`src/rtl/adder_pkg.sv`:
```
// ============================================================================
// adder_pkg : shared helpers for the pipelined adder (stage count, config check)
// Rev 1.0
// ============================================================================
`default_nettype none

package adder_pkg;

  function automatic int stages(input int n, input int c);
    return n / c;
  endfunction

  // A slice width must be positive, no wider than the word, and divide it evenly.
  function automatic bit chunk_ok(input int n, input int c);
    return (c > 0) && (n >= c) && ((n % c) == 0);
  endfunction

endpackage

`default_nettype wire

```
`src/rtl/adder_chunk.sv`:
```
// ============================================================================
// adder_chunk : combinational CHUNK-bit ripple adder slice (a + b + cin)
// Rev 1.0
// ============================================================================
`default_nettype none

module adder_chunk #(
  parameter int CHUNK = 8
) (
  input  logic [CHUNK-1:0] a,
  input  logic [CHUNK-1:0] b,
  input  logic             cin,
  output logic [CHUNK-1:0] s,
  output logic             cout
);

  assign {cout, s} = {1'b0, a} + {1'b0, b} + {{CHUNK{1'b0}}, cin};

endmodule

`default_nettype wire

```
`src/rtl/pipelined_adder.sv`:
```
// ============================================================================
// pipelined_adder : N_BIT adder, one CHUNK slice per stage, valid/ready stream.
// Optional macro ADDER_OVF_EN adds a signed-overflow output. Rev 1.0
// ============================================================================
`default_nettype none

module pipelined_adder
  import adder_pkg::*;
#(
  parameter int N_BIT = 32,
  parameter int CHUNK = 8
) (
  input  logic             clk,
  input  logic             rst_n,
  input  logic             in_valid,
  output logic             in_ready,
  input  logic [N_BIT-1:0] a,
  input  logic [N_BIT-1:0] b,
  input  logic             carry_in,
  output logic             out_valid,
  input  logic             out_ready,
  output logic [N_BIT-1:0] sum,
  output logic             carry_out
`ifdef ADDER_OVF_EN
  ,
  output logic             overflow
`endif
);

  localparam int STAGES = stages(N_BIT, CHUNK);

  if (!chunk_ok(N_BIT, CHUNK)) begin : g_cfg_error
    $error("pipelined_adder: N_BIT must be a positive multiple of CHUNK");
  end

  logic                          advance;
  logic [STAGES-1:0]             vld;
  logic [STAGES-1:0]             cry;
  logic [STAGES-1:0]             v_src;
  logic [STAGES-1:0]             c_src;
  logic [STAGES-1:0]             chunk_c;
  logic [STAGES-1:0][N_BIT-1:0]  a_q;
  logic [STAGES-1:0][N_BIT-1:0]  b_q;
  logic [STAGES-1:0][N_BIT-1:0]  s_q;
  logic [STAGES-1:0][N_BIT-1:0]  a_src;
  logic [STAGES-1:0][N_BIT-1:0]  b_src;
  logic [STAGES-1:0][N_BIT-1:0]  s_src;
  logic [STAGES-1:0][N_BIT-1:0]  s_nxt;
  logic [STAGES-1:0][CHUNK-1:0]  chunk_s;

  // Whole pipeline moves as one; only a held result at the output can stall it.
  assign advance  = !vld[STAGES-1] || out_ready;
  assign in_ready = advance;

  for (genvar k = 0; k < STAGES; k++) begin : g_stage
    if (k == 0) begin : g_head
      assign v_src[k] = in_valid;
      assign c_src[k] = carry_in;
      assign a_src[k] = a;
      assign b_src[k] = b;
      assign s_src[k] = '0;
    end else begin : g_link
      assign v_src[k] = vld[k-1];
      assign c_src[k] = cry[k-1];
      assign a_src[k] = a_q[k-1];
      assign b_src[k] = b_q[k-1];
      assign s_src[k] = s_q[k-1];
    end

    adder_chunk #(
      .CHUNK (CHUNK)
    ) u_chunk (
      .a    (a_src[k][k*CHUNK +: CHUNK]),
      .b    (b_src[k][k*CHUNK +: CHUNK]),
      .cin  (c_src[k]),
      .s    (chunk_s[k]),
      .cout (chunk_c[k])
    );

    // Slice k of the partial sum is still zero here, so OR merges the new slice in.
    assign s_nxt[k] = s_src[k] | (N_BIT'(chunk_s[k]) << (k * CHUNK));
  end

  always_ff @(posedge clk) begin
    if (!rst_n) begin
      vld <= '0;
      cry <= '0;
      a_q <= '0;
      b_q <= '0;
      s_q <= '0;
    end else if (advance) begin
      vld <= v_src;
      cry <= chunk_c;
      a_q <= a_src;
      b_q <= b_src;
      s_q <= s_nxt;
    end
  end

  assign out_valid = vld[STAGES-1];
  assign sum       = s_q[STAGES-1];
  assign carry_out = cry[STAGES-1];

`ifdef ADDER_OVF_EN
  // Last stage still holds the original operand MSBs alongside the finished sum.
  assign overflow = (a_q[STAGES-1][N_BIT-1] == b_q[STAGES-1][N_BIT-1]) &&
                    (s_q[STAGES-1][N_BIT-1] != a_q[STAGES-1][N_BIT-1]);
`endif

  logic unused_last_ops;
  assign unused_last_ops = ^{a_q[STAGES-1], b_q[STAGES-1]};

endmodule

`default_nettype wire

```
`config.mk`:
```
export PLATFORM = asap7
export DESIGN_NAME = pipelined_adder
export DESIGN_NICKNAME = d
export VERILOG_FILES = /design/src/rtl/adder_pkg.sv /design/src/rtl/adder_chunk.sv /design/src/rtl/pipelined_adder.sv
export SDC_FILE = /design/constraint.sdc
export NUM_CORES = 1
export LEC_CHECK = 0
export BUFFER_PORTS_ARGS = -buffer_cell BUFx2_ASAP7_75t_R
export CAP_MARGIN = 40
export CORE_UTILIZATION = 47
export CORNER = BC
export DETAILED_ROUTE_END_ITERATION = 8
export GPL_TIMING_DRIVEN = 0
export HOLD_SLACK_MARGIN = 5.0
export PLACE_DENSITY = 0.72
export SYNTH_ARGS = -nofsm -noshare
export SYNTH_HDL_FRONTEND = slang
export SYNTH_HIERARCHICAL = 1
export SYNTH_MINIMUM_KEEP_SIZE = 0
export SYNTH_SLANG_ARGS = --single-unit
```
`constraint.sdc`:
```
# times in ps, capacitances in fF
create_clock -name clk -period 250 [get_ports clk]
set_clock_uncertainty 5 [all_clocks]
set_input_delay 37.5 -clock clk [delete_from_list [all_inputs] [get_ports clk]]
set_output_delay 37.5 -clock clk [all_outputs]
set_load 1 [all_outputs]
```
==> metrics.cfg, run 1 <==
[outcome]
status = finished with violations
violations = setup timing

[pwr]
p_leak_nw = 104.7
power.density_nw_per_um2 = 16980
power_mw = 2.851
ir_worst_vdd_mv = 6.064

[timing]
slew_headroom = 0.8511
min_period_ps = 253.7
hold_violations = 0
maxSlewViolCount = 0
rsz0062_at_grt = yes
min_period_over_period = 1.015
hold_ws_ps = 7.009
setup_viol = 1
fin_ws_ps = -3.698
fmax_mhz = 3942
worstMarginPinSlew_ps = 47.65

[critical_path]
worst-setup-path-type = reg2reg
critPathTopFamily = adder cells
arrival_ps = 303
max_stage_delay_ps = 40
crit_buf_inv = 3
start_kind = flop
critPathRequiredTime_ps = 299
worstPathMaxFanout = 3
slowest_stage = DFFHQNx1
crit_path_end_kind = flop
worstPathCellList = INVx2 > FAx1 > INVx3 > FAx1 > INVx1 > MAJx2 > MAJx2 > AO21x1 > XOR2x2 > OA211x2 > AO31x2

[floorplanning]
die_w_um = 19.41
dieHeight_um = 19.41
core_area_um2 = 299.5
row_count = 64
start_util = 0.4758
top_level_ports = 104
die_area_um2 = 376.8

[yosys]
synth_seq_cells = 184
synth_nets = 1082
yosysWarnings = 36
synthCells = 1005
syn_area_per_cell_um2 = 0.1418
syn-cell-area_um2 = 142.5
ys.flop_type = DFFHQNx1
ys_types = 33
yosys.area.top_type = DFFHQNx1
seq_area_frac_synth = 0.3765
synthArstFlopShare = 0
synthTopCellsByArea = DFFHQNx1, OA211x2, OA21x2, OAI21x1, NOR3x1
netlist.area_leader.share = 0.3765

[clock_tree]
cts_num_sinks = 184
cts_buffers = 17
clkSlewWorstSetupHoldPaths_ps = 14
clock-root-buffer = BUFx4
htreeDepth = 4
clock_latency_ps = 65
cts_max_path_buffers = 2
cts_tree = built

[route]
viasPerCell = 7.174
drcViolationCount = 0
drtIter0Drc = 119
first_pass_iters = 4
wl_per_cell_um = 2.097
vias = 9735
drt-total-wl_mm = 2.846
ant_nets = 0

[placed_design]
pre_cts_ws_ps = -15.32
dp_hpwl_mm = 2.132
finalWeightedCongestion = 0.5575
portBuffers = 101

[global_routing]
grt_use_total = 0.09202
grt_pass1_vias = 8883
grt_pass1_wl_mm = 4.499
grt_max_degree = 20
grt-ovfl-total = 0

[cells_and_area]
final_common_cell = BUFx2
nNetsFinal = 1293
area_growth_pct = 17.84
drive_gt1_frac = 0.5688
fillerInstances = 1385
fin_util = 0.5607
antenna_cells = 0
final_cell_mix = BUFx2, DFFHQNx1, INVx1

[min_path]
hold_class = in2reg

[job]
maxCapViolCount = 0

cell usage after synthesis, types with 12 or more instances:
cell type and instances:
OA211x2 130, INVx1 138, XOR2x2 30, NOR3x1 57, BUFx2 47, AO31x2 28
OA21x2 115, XNOR2x2 12, BUFx3 34, DFFHQNx1 184, AO21x1 12, MAJx2 27
OAI21x1 98, AND2x2 19
worst reg2reg max path, delay by kind of cell, from the launching register on:
family | cells | stage delay (ps)
AO/OA/AOI/OAI | 3 | 56
XOR/XNOR | 1 | 25
adder cells (fa/ha/maj) | 4 | 88
buffers and inverters | 3 | 31
flip-flops | 1 | 40
registers in the layout, indices dropped and copies added (netlist names):
signal  flops
s_q        48
cry         4
vld         4
sum        32
b_q        48
a_q        48
cells by family after synthesis:
kind of cell,share of synthesized area
compound gates,0.3343
xor+xnor,0.05218
fa+ha+maj,0.03632
buf+inv,0.09935
flops,0.3765
simple gates,0.1014
layer usage:
layer	global-route usage	vias to the layer above	routed length, µm
M7	0	-	0
M4	0.02182	72	208
M6	0	0	0
M1	-	3864	-
M3	0.1787	448	1356
M2	0.2260	5351	1213
M5	0.02140	0	68
what timing repair did:
item                                    4_1_cts  5_1_grt
setup buffers                                 5       10
hold endpoints to repair                     49        0
hold buffers                                 76        0
pin swaps                                     7       12
endpoints found under the setup margin        5        6
gates cloned                                  0        0
gates resized for setup                       6        0
cell type report:
class	count	area (µm²)	share of cell area
inverters	144	6.532	0.03890
well taps	128	3.732	0.02223
clock buffers	20	4.359	0.02596
repair buffers	192	14.22	0.08465
clock inverters	12	3.033	0.01806
multi-input cells	587	74.69	0.4448
flip-flops and latches	184	53.65	0.3195
plain buffers	90	7.713	0.04593
report_power, final:
group	leakage (nW)	internal, mW	switching (mW)
clock network	5.60	0.547	0.510
registers	29.8	1.20	0.0572
logic	69.3	0.292	0.244
through the flow:
| stage | TNS [ps] | std cells | area [µm²] |
|---|---|---|---|
| floorplan | 0 | 1005 | 142.5 |
| global placement | -34.06 | 1234 | 153.6 |
| detailed placement | -44.47 | 1234 | 153.6 |
| CTS | -1.930 | 1347 | 167.1 |
| global route | -24.20 | 1357 | 167.9 |
| finish | -3.698 | 1357 | 167.9 |
final timing paths:
check	start	to	slack, ps	depth (start not counted)
max	b_q[88]	sum[30]	-4	11
min	a[31]	a_q[31]	7	4
max reg2reg	b_q[88]	sum[30]	-4	11
min reg2reg	sum[31]	sum[31]	40	2
No activity file was read; power rests on OpenSTA's default activity.
==> run 2: changes to the inputs <==
--- a/config.mk
+++ b/config.mk
@@ -5,6 +5,7 @@
 export SDC_FILE = /design/constraint.sdc
 export NUM_CORES = 1
 export LEC_CHECK = 0
+export ABC_AREA = 1
 export BUFFER_PORTS_ARGS = -buffer_cell BUFx2_ASAP7_75t_R
 export CAP_MARGIN = 40
 export CORE_UTILIZATION = 47
==> run 2 against run 1 <==
Effect of this change:
- the run now ends clean
- critical endpoint is now in_ready
- clock power is 7% lower
- clock-buffer cell count is 2 higher
- combinational power is 6.0% higher
- register-to-register slack better by 21 ps
- largest cell class unchanged
- sequential share of layout area is 3.8 points lower
- die area is 12% higher
- sequential power is 6% lower
- sequential cell count stayed put
- utilization hardly changed
- first-iteration DRC count is 5.0% lower
- via count is 11% higher
==> metrics.cfg, run 2 <==
[yosys]
synthCells = 1315
yosys.area.top_type = DFFHQNx1
ys_types = 25
yosysWarnings = 36
synthArstFlopShare = 0
seq_area_frac_synth = 0.3314
netlist_top_cells_count = NAND2x1, INVx1, OAI21x1
synth_nets = 1392
netlist.area_leader.share = 0.3314
ys.flop_type = DFFHQNx1
synth_seq_cells = 184
syn_area_per_cell_um2 = 0.1231
syn-cell-area_um2 = 161.9
synth.most_common_cell = NAND2x1
synthTopCellsByArea = DFFHQNx1, OAI21x1, AOI21x1, NAND2x1, INVx1

[timing]
fmax_mhz = 4287
rsz0062_at_grt = no
fin_setup_tns_ps = 0
worstMarginPinSlew_ps = 68.46
min_period_ps = 233.3
min_period_over_period = 0.9330
setup_viol = 0
slew_headroom = 0.7861
maxSlewViolCount = 0
hold_violations = 0

[pwr]
ir_worst_vdd_mv = 5.979
p_leak_nw = 113.5
power.density_nw_per_um2 = 14440

[cells_and_area]
drive_gt1_frac = 0.2778
antenna_cells = 0
multi_input_area_um2 = 91.61
nNetsFinal = 1666
final_common_cell = BUFx2
reg.largest.list = a_q (48), b_q (48), s_q (48)
area_growth_pct = 17.71
register_area_um2 = 53.65
stdcell_count = 1738
final_cell_mix = BUFx2, NAND2x1, INVx1
fillerInstances = 1748

[floorplanning]
die_w_um = 20.56
top_level_ports = 104
die_area_um2 = 422.7
dieHeight_um = 20.56
row_count = 68
start_util = 0.4761
core_area_um2 = 340.1

[critical_path]
arrival_ps = 191
crit_buf_inv = 4
critPathTopFamily = buffers and inverters
r2r-end = s_q[44]
rr_worst_depth = 9
start_kind = flop
critPathRequiredTime_ps = 208
worstPathMaxFanout = 19
slowest_stage = DFFHQNx1
worst-setup-path-type = reg2out
max_stage_delay_ps = 37
regToRegStartpoint = b_q[8]
worstPathCellList = BUFx3 > NOR2x2 > BUFx4f > INVx1 > BUFx2
cp.depth = 5
crit_path_end_kind = primary output
r2r_slack_ps = 18

[clock_tree]
cts_setup_buffers = 0
cts_num_sinks = 184
clock-root-buffer = BUFx4
cts_tree = built
clock_latency_ps = 66
cts_max_path_buffers = 2
clkSlewWorstSetupHoldPaths_ps = 16
cts_buffers = 17
htreeDepth = 4

[placed_design]
finalWeightedCongestion = 0.5499
portBuffers = 102
dp_cells = 1553
dp_hpwl_mm = 2.235

[global_routing]
grt_use_total = 0.08630
grt_max_degree = 20
grt_pass1_wl_mm = 4.838
grt_pass1_vias = 10100
grt-ovfl-total = 0

[route]
drt-m2-wl_mm = 1.259
viasPerCell = 6.235
drcViolationCount = 0
wl_m4_um = 179
first_pass_iters = 2
ant_nets = 0
m3_length_mm = 1.373
drtIter0Drc = 113
drt-total-wl_mm = 2.878
vias = 10836
wl_per_cell_um = 1.656

[min_path]
hp-start = a[6]
hold_path_depth = 6
min_to = s_q[6]
hold_class = in2reg

[job]
maxCapViolCount = 0

[outcome]
status = completed

==> run 2: cell count changes in the layout (fill, tap and decap cells not counted), sizes merged, moves of 11 or more <==
cell | before | now
NAND2 | 0 | 244
BUF | 302 | 359
OAI21 | 98 | 216
NOR3 | 57 | 4
AND2 | 22 | 5
NOR2 | 6 | 57
INV | 149 | 237
OA21 | 115 | 5
AO31 | 28 | 0
OA211 | 130 | 0
AOI21 | 3 | 206
NAND3 | 0 | 11
MAJ | 27 | 0
==> run 2: logic make-up after synthesis <==
group	count (synthesis)	share of synthesized area
buf+inv	312	0.1028
simple gates	321	0.1863
compound gates	431	0.3093
xor+xnor	59	0.06006
flops	184	0.3314
fa+ha+maj	8	0.01009
==> run 2: report_power, final <==
part           total, mW  internal (mW)  switching, mW
Combinational      0.568          0.223          0.344
Sequential          1.19           1.18         0.0161
Clock              0.989          0.518          0.471
==> run 2: cell type report <==
class	count	area share
plain buffers	81	0.03328
well taps	136	0.02081
inverters	230	0.05363
flip-flops and latches	184	0.2815
multi-input cells	819	0.4806
repair buffers	256	0.09792
clock inverters	10	0.009409
clock buffers	22	0.02280
==> run 2: through the flow <==
stage | util | hold slack [ps] | cell area [µm²] | worst slack [ps] | total power [mW]
after floorplan | - | 32.73 | 161.9 | 35.25 | 1.661
after global placement | 0.5096 | 39.33 | 173.3 | 10.45 | 1.741
after detailed placement | 0.5096 | 39.73 | 173.3 | 10.47 | 1.745
after CTS | 0.5605 | 8.140 | 190.6 | 16.57 | 2.761
after global routing | 0.5605 | 8.990 | 190.6 | 8.951 | 2.817
final | 0.5605 | 10.21 | 190.6 | 16.75 | 2.752
==> run 2: how the worst max path moves through the flow <==
stage	startpoint	endpoint	slack [ps]
global route	vld[3]	in_ready	9
CTS	vld[3]	in_ready	17
floorplan	b_q[8]	s_q[44]	35
detailed placement	b[0]	s_q[4]	10
global placement	b[0]	s_q[4]	10
finish	vld[3]	in_ready	17
==> run 2: repair_timing <==
item                                    CTS  global route
endpoints found under the setup margin    1             0
hold buffers                            154             0
gates resized for setup                   0             0
endpoints found under the hold margin    52             0
==> run 2: layer usage <==
metal / part of all wire / track usage / vias to the layer above
M1: - / - / 4601
M2: 0.44 / 0.2135 / 5782
M3: 0.48 / 0.1669 / 390
M4: 0.062 / 0.01985 / 63
M5: 0.023 / 0.01993 / 0
M6: 0 / 0 / 0
M7: 0 / 0 / -
==> run 2: worst min-delay path, stage by stage <==
cell	delay [ps]
BUFx2	15
XNOR2x1	10
OAI21x1	8
NAND2x2	6
OAI21x1	5
AOI21x1	7
==> run 3: changes to the inputs <==
--- a/config.mk
+++ b/config.mk
@@ -8,6 +8,7 @@
 export ABC_AREA = 1
 export BUFFER_PORTS_ARGS = -buffer_cell BUFx2_ASAP7_75t_R
 export CAP_MARGIN = 40
+export CORE_MARGIN = 1.2
 export CORE_UTILIZATION = 47
 export CORNER = BC
 export DETAILED_ROUTE_END_ITERATION = 8
==> constraint.sdc (replaced) <==
# times in ps, capacitances in fF
create_clock -name clk -period 250 [get_ports clk]
set_clock_uncertainty 5 [all_clocks]
set_input_delay 0 -clock clk [delete_from_list [all_inputs] [get_ports clk]]
set_output_delay 0 -clock clk [all_outputs]
set_load 1 [all_outputs]
==> run 3 against run 2 <==
Effect of this change:
- sequential share of layout area is 2.0 points lower
- critical path depth is 4 higher
- clock-buffer cell count is 1 higher
- combinational power is 16% higher
- worst hold slack worse by 1.2 ps
- non-clock buffer count is 200 higher
- largest power group unchanged
- critical endpoint is now s_q[84]
- first-iteration DRC count is 35% higher
==> metrics.cfg, run 3 (synthesis gave the netlist of run 2 again) <==
[floorplanning]
start_util = 0.4775
die_area_um2 = 439.3
core_area_um2 = 339.1
dieHeight_um = 20.96
row_count = 68
die_w_um = 20.96
top_level_ports = 104

[global_routing]
grt-ovfl-total = 0
grt_pass1_wl_mm = 5.497
grt_max_degree = 17
grt_use_total = 0.09602
grt_pass1_vias = 11330

[clock_tree]
cts_setup_buffers = 0
cts_num_sinks = 184
cts_resized = 0
clock-root-buffer = BUFx4
cts_buffers = 17
cts_max_path_buffers = 2
clock_latency_ps = 65
clkSlewWorstSetupHoldPaths_ps = 17
ctsHoldBuffers = 319
htreeDepth = 4
cts_tree = built

[route]
wl_per_cell_um = 1.729
vias = 12026
ant_nets = 0
drt-total-wl_mm = 3.350
first_pass_iters = 3
drcViolationCount = 0
viasPerCell = 6.209
drtIter0Drc = 152

[cells_and_area]
final_cell_area_um2 = 205.5
fillerInstances = 1675
nNetsFinal = 1866
reg.largest.list = a_q (48), b_q (48), s_q (48)
area_growth_pct = 26.92
final_common_cell = BUFx2
drive_gt1_frac = 0.3576
final_cell_mix = BUFx2, NAND2x1, INVx1
antenna_cells = 0

[timing]
setup_viol = 0
rsz0062_at_grt = no
min_period_ps = 233.7
hold_violations = 0
fin_setup_tns_ps = 0
hold_ws_ps = 9.033
slew_headroom = 0.7855
maxSlewViolCount = 0
worstMarginPinSlew_ps = 68.63
fin_ws_ps = 16.35
min_period_over_period = 0.9346
fmax_mhz = 4280

[critical_path]
critPathRequiredTime_ps = 297
crit_path_end_kind = flop
start_kind = flop
worstPathMaxFanout = 3
worst-setup-path-type = reg2reg
r2r_slack_ps = 16
arrival_ps = 281

[pwr]
ir_worst_vdd_mv = 8.450
power.density_nw_per_um2 = 14110
power.share.clock = 0.360
netSwitchingFraction = 0.2911
p_comb_frac = 0.228
power_frac_seq = 0.412
p_switching_mw = 0.8437
p_leak_nw = 122.8
power_mw = 2.899
p_int_mw = 2.055

[placed_design]
dp_hpwl_mm = 2.304
pre_cts_ws_ps = 20.23
finalWeightedCongestion = 0.5562
portBuffers = 102
dpl_cell_area_um2 = 173.3

[min_path]
hold_class = in2reg

[job]
maxCapViolCount = 0

[outcome]
status = completed

==> run 3: cell types whose count changed in the layout (fill, tap and decap cells not counted), sizes merged <==
cell and delta:
INV -2, BUF +201
==> run 3: cell type report <==
type / instances / area, µm² / area share
plain buffers: 82 / 6.430 / 0.03129
clock buffers: 23 / 4.986 / 0.02427
flip-flops and latches: 184 / 53.65 / 0.2611
repair buffers: 455 / 33.17 / 0.1614
multi-input cells: 819 / 91.61 / 0.4458
inverters: 230 / 10.22 / 0.04974
clock inverters: 8 / 1.458 / 0.007095
well taps: 136 / 3.966 / 0.01930
==> run 3: power by group through the flow <==
stage	clock network [mW]	logic, mW	registers (mW)
after floorplan	0	0.432	1.23
after global placement	0	0.512	1.23
after detailed placement	0	0.515	1.23
after CTS	1.05	0.644	1.20
after global routing	1.08	0.694	1.20
final	1.04	0.661	1.20
==> run 3: path summary, 6_finish.rpt <==
kind,from,end,cells after the start
setup / recovery,b_q[48],s_q[84],9
hold / removal,b[6],s_q[7],10
setup reg to reg,b_q[48],s_q[84],9
hold reg to reg,s_q[69],sum[5],3
==> run 3: metal layers <==
metal | vias up | wire (µm) | global-route usage
M7 | - | 0 | 0
M6 | 0 | 0 | 0
M5 | 0 | 77 | 0.01932
M4 | 77 | 213 | 0.01848
M3 | 455 | 1699 | 0.2027
M2 | 6499 | 1360 | 0.2234
M1 | 4995 | - | -
==> run 3: worst max-delay path, stage by stage (launching register included) <==
cell      delay, ps
DFFHQNx1         37
INVx1            15
FAx1             41
INVx3            12
FAx1             25
INVx1            20
AO21x1           20
XOR2x2           25
OAI21x1          10
AOI21x1           9
==> run 3: metrics by stage <==
step | instances | util
after global placement | 1553 | 0.5111
after CTS | 1903 | 0.5987
final | 1937 | 0.6060
after global routing | 1937 | 0.6060
after detailed placement | 1553 | 0.5111
after floorplan | 1315 | -
